File: src/rtl/preg_free_list_pkg.sv
// Shared rename types: physical register index, free-list sizing
// and the free-list pointer helper used by preg_free_list.
package preg_free_list_pkg;

    localparam int NUM_PREGS  = 128;
    localparam int NUM_AREGS  = 32;
    localparam int FREE_DEPTH = NUM_PREGS - NUM_AREGS;

    typedef logic [6:0] p_reg;
    typedef logic [6:0] flPtr;

    // FREE_DEPTH is not a power of two, so the wrap is explicit.
    function automatic flPtr ptrInc(input flPtr p);
        return (p == flPtr'(FREE_DEPTH - 1)) ? '0 : p + 7'd1;
    endfunction

endpackage

File: src/rtl/preg_free_list.sv
// Physical-register free list: rename pops free pregs at the head,
// retire pushes reclaimed pregs at the tail.
//
// Ports:
//   clk, reset        clock; synchronous active-high reset
//   alloc_req         rename wants one destination preg
//   alloc_valid       list non-empty, alloc_preg is usable
//   alloc_preg        head entry, show-ahead
//   release_valid     retire returns release_preg this cycle
//   release_preg      preg being freed
//   free_count        entries held, 0..FREE_DEPTH
//   overflow_err      sticky: release dropped, list full
//   double_free_err   sticky: release dropped, preg already free
module preg_free_list
    import preg_free_list_pkg::*;
(
    input  logic       clk,
    input  logic       reset,
    input  logic       alloc_req,
    output logic       alloc_valid,
    output p_reg       alloc_preg,
    input  logic       release_valid,
    input  p_reg       release_preg,
    output logic [6:0] free_count,
    output logic       overflow_err,
    output logic       double_free_err
);

    p_reg                 mem [FREE_DEPTH];
    flPtr                 head;
    flPtr                 tail;
    logic [6:0]           count;
    logic [NUM_PREGS-1:0] freeMap;
    logic                 ovfErr;
    logic                 dblErr;

    logic allocFire;
    logic relLive;
    logic relIsFree;
    logic relFull;
    logic relAccept;
    logic relDouble;
    logic relOverflow;

    assign alloc_valid     = (count != '0);
    assign alloc_preg      = mem[head];
    assign free_count      = count;
    assign overflow_err    = ovfErr;
    assign double_free_err = dblErr;

    // Release checks use the pre-fire bitmap and count: a preg being
    // allocated this cycle is still free, and a full list stays full.
    always_comb begin
        allocFire   = alloc_req & alloc_valid;
        relLive     = release_valid & (release_preg != '0);
        relIsFree   = freeMap[release_preg];
        relFull     = (count == 7'(FREE_DEPTH));
        relAccept   = relLive & ~relIsFree & ~relFull;
        relDouble   = relLive & relIsFree;
        relOverflow = relLive & ~relIsFree & relFull;
    end

    always_ff @(posedge clk) begin
        if (reset) begin
            for (int i = 0; i < FREE_DEPTH; i++) begin
                mem[i] <= p_reg'(NUM_AREGS + i);
            end
            head    <= '0;
            tail    <= '0;
            count   <= 7'(FREE_DEPTH);
            freeMap <= {{FREE_DEPTH{1'b1}}, {NUM_AREGS{1'b0}}};
            ovfErr  <= 1'b0;
            dblErr  <= 1'b0;
        end else begin
            if (allocFire) begin
                head                <= ptrInc(head);
                freeMap[alloc_preg] <= 1'b0;
            end
            // An accepted preg has a clear bit, so it never collides
            // with the head preg being cleared above.
            if (relAccept) begin
                mem[tail]             <= release_preg;
                tail                  <= ptrInc(tail);
                freeMap[release_preg] <= 1'b1;
            end
            unique case ({relAccept, allocFire})
                2'b10:   count <= count + 7'd1;
                2'b01:   count <= count - 7'd1;
                default: count <= count;
            endcase
            if (relOverflow) ovfErr <= 1'b1;
            if (relDouble)   dblErr <= 1'b1;
        end
    end

endmodule
File: config.mk
export PLATFORM = asap7
export DESIGN_NAME = preg_free_list
export DESIGN_NICKNAME = d
export VERILOG_FILES = /design/src/rtl/preg_free_list_pkg.sv /design/src/rtl/preg_free_list.sv
export SDC_FILE = /design/constraint.sdc
export NUM_CORES = 2
export LEC_CHECK = 0
export BUFFER_PORTS_ARGS = -buffer_cell BUFx4_ASAP7_75t_R
export CORE_MARGIN = 2
export CORE_UTILIZATION = 60
export CORNER = TC
export DETAILED_ROUTE_END_ITERATION = 6
export PLACE_DENSITY_LB_ADDON = 0.12
export SLEW_MARGIN = 20
export SYNTH_ARGS = -nofsm -noshare
export SYNTH_HDL_FRONTEND = slang
export SYNTH_SLANG_ARGS = --single-unit
File: constraint.sdc
# times in ps, capacitances in fF
create_clock -name clk -period 1760 [get_ports clk]
set_clock_uncertainty 10 [all_clocks]
set_input_delay 88 -clock clk [delete_from_list [all_inputs] [get_ports clk]]
set_output_delay 88 -clock clk [all_outputs]
set_load 3 [all_outputs]
==> results.py <==
metrics = {
    "floorplan": {
        "ioPinCount": 28,
        "dieArea_sq_um": 1634,
        "row_count": 134,
        "die_width_um": 40.42,
        "die_y_um": 40.42,
        "core_area_sq_um": 1315,
        "initial_core_util_pct": 60.52,
    },
    "detailed_routing": {
        "vias_per_cell": 9.287,
        "num_vias": 57922,
        "drt_iter0_drc": 2015,
        "routedWlPerCell_um": 3.350,
        "drc": 0,
        "wl_m2_um": 7405,
        "drtAntennaViolNets": 0,
        "wl_m3_um": 10070,
        "drtPass1Iterations": 5,
        "routed-wl-m4_um": 3030,
        "wl_um": 20890,
    },
    "logic_synthesis": {
        "ys_seq_elements": 1054,
        "ys_top_cells_by_area": "DFFHQNx1 (39%), OA21x2 (10%), NAND2x1 (6.9%), OR3x1 (5.2%), OAI21x1 (4.5%)",
        "synth_top_area_share_pct": 38.62,
        "syn_area_per_cell_sq_um": 0.1266,
        "yosys.cell_count.top_type": "DFFHQNx1",
        "synth_commonest_cells": "DFFHQNx1 (1054), OA21x2 (795), NAND2x1 (632)",
        "syn-instance-count": 6287,
        "seq_area_frac_synth_pct": 38.62,
        "ys.flop_type": "DFFHQNx1",
        "synthArstFlopShare_pct": 0,
        "synth_compound_area_share_pct": 29.61,
        "yosysWarningCount": 1,
        "synth_nets": 6299,
        "synth_xor_xnor_area_share_pct": 0.1209,
        "yosys.area.top_type": "DFFHQNx1",
        "synth.distinct_cells": 48,
        "yosys.area_share.simple_pct": 22.68,
        "syn-cell-area_sq_um": 795.8,
        "synth_comb_area_leader": "compound AO/OA/AOI/OAI gates",
        "yosys.area_share.adder_pct": 0.02565,
    },
    "worst_setup_path": {
        "required_ps": 1662,
        "crit_type": "reg -> out",
        "startpoint_type": "flip-flop",
        "crit_fanout": 62,
        "rr_worst_depth": 14,
        "crit_end": "alloc_preg[1]",
        "r2r_slack_ps": 772,
        "r2r-end": "freeMap[114]",
        "cp.arrival_ps": 949,
        "crit_path_end_kind": "primary output",
    },
    "layout": {
        "diodes": 0,
        "drive_gt1_share_pct": 30.99,
        "fin_nets": 5866,
        "area_delta_synth_final_pct": 0.4452,
    },
    "sta": {
        "hold_slack_ps": 11.75,
        "grt_setup_unrepaired": "false",
        "fmaxAchievable_mhz": 954.9,
        "maxSlewHeadroom_pct": 1.253,
        "worst_pin_slew_ps": 316.0,
        "slew_violations": 0,
        "setup_viol": 0,
        "tns_ps": 0,
        "finalCritPeriodShare_pct": 59.50,
        "hold_viol_final": 0,
        "fin_crit_ps": 1047,
    },
    "power_and_ir_drop": {
        "vdd_ir_drop_max_mv": 1.047,
        "p_int_w": 0.001100,
        "pwr-share-seq_pct": 47.6,
        "pwr_density_cell_nw_per_um2": 1918,
        "switchingPower_w": 0.0004324,
        "p_leak_nw": 805.6,
        "p_sw_share_pct": 28.20,
        "comb_power_share_pct": 15.3,
        "clockPowerShare_pct": 37.1,
    },
    "placement": {
        "place.gp.congestion": 0.6165,
        "dpl.hpwl_um": 12530,
        "port_buffers": 27,
    },
    "clocking": {
        "cts_sinks": 1054,
        "clock_path_buffers": 3,
        "post_cts_resized": 0,
        "cts_tree": "done",
        "worstSkewPairLatency_ps": 120,
        "cts.clk_slew.worst_paths_ps": 20,
        "clock_tree.root_cell": "BUFx8",
        "htreeDepth": 2,
        "cts_inserted_buffers": 57,
    },
    "run_status": {
        "status": "finished clean",
    },
    "global_routing": {
        "grt_pass1_wl_um": 29990,
        "grt_pass1_vias": 48317,
        "gr-usage-m4_pct": 4.143,
        "grt-ovfl-total": 0,
        "grtUsagem3_pct": 29.89,
        "grt_max_degree": 130,
        "track_usage_pct": 14.70,
        "grt-busiest-layer": "M2",
        "m2_usage_pct": 35.56,
    },
    "flow_run": {
        "cap_violations": 0,
    },
    "min_path": {
        "hp-class": "in -> reg",
        "hold_start": "reset",
    },
}
layer usage:
layer / vias to the layer above / part of all wire, %
M7: - / 0
M6: 0 / 0.10
M5: 10 / 1.7
M4: 345 / 15
M3: 4693 / 48
M2: 32113 / 35
M1: 20761 / -
worst min-delay path by stage:
stage	to	cells after the start
after floorplan	double_free_err	1
after global routing	double_free_err	3
final	free_count[3]	3
after global placement	overflow_err	1
after CTS	double_free_err	3
after detailed placement	overflow_err	1
stage by stage:
step | instances | worst slack, ps | total power, W | cell area [sq um] | util (%)
6_report | 6237 | 712.8 | 0.001533 | 799.3 | 60.79
3_3_place_gp | 6117 | 833.1 | 0.0009817 | 768.3 | 58.43
3_5_place_dp | 6121 | 827.0 | 0.0009820 | 768.9 | 58.48
4_1_cts | 6230 | 754.6 | 0.001526 | 796.4 | 60.57
5_1_grt | 6237 | 706.3 | 0.001556 | 799.3 | 60.79
2_1_floorplan | 6287 | 1114 | 0.0009450 | 795.8 | -
sequential cells by signal (all words and copies together) (netlist names), named ones only:
name / flops
double_free_err: 1
overflow_err: 1
tail: 7
head: 7
free_count: 7
freeMap: 128
mem: 896
power by group through the flow:
stage                     Sequential [W]  Combinational, W  Clock [W]
after CTS                       0.000732          0.000227   0.000568
after floorplan                 0.000752          0.000193          0
after detailed placement        0.000756          0.000226          0
after global placement          0.000756          0.000226          0
after global routing            0.000729          0.000240   0.000587
final                           0.000730          0.000234   0.000569
cell usage in the layout, fill, tap and decap left out, types with 24 or more instances in the layout:
cell and instances:
DFFHQNx1 1050, OA21x2 795, NAND2x1 632, INVx1 536, OR3x1 474, OAI21x1 308, OA211x2 306, AO21x1 280
OR2x2 238, AND2x2 158, NOR2x1 158, AND3x1 158, AO221x1 149, AOI21x1 97, OR4x1 59, BUFx16f 54
BUFx3 53, AND4x1 42, AOI211x1 36, OA221x2 32, NAND3x1 25, BUFx4 24
critical path: stages, from the launching register on:
cell      delay [ps]
DFFHQNx3         128
BUFx3             91
BUFx3            105
BUFx3            111
OR2x2             46
OA211x2           27
AOI211x1          12
OA33x2            48
AO21x1            28
OAI22x1           24
AO221x1           57
INVx2             33
BUFx4             40
final cells by class:
cell class	instances	area, sq um
clock inverters	14	2.362
flip-flops and latches	1054	307.4
repair buffers	108	13.40
well taps	336	9.798
multi-input cells	4087	417.3
inverters	546	24.13
clock buffers	92	24.90
fillers	6741	515.5
what timing repair did:
action | CTS | global route
hold buffers | 3 | 0
endpoints found under the hold margin | 16 | 0
setup buffers | 0 | 0
kinds of logic (layout without fill, tap and decap cells):
family	count (synthesis)	count (layout)
AOI/OAI and AO/OA	2080	2080
xor gates and xnor gates	6	6
adders and majority gates	1	1
buffers and inverters	1146	760
DFF	1054	1054
and+or+nand+nor	2000	2000
(Power assumes the default switching activity.)
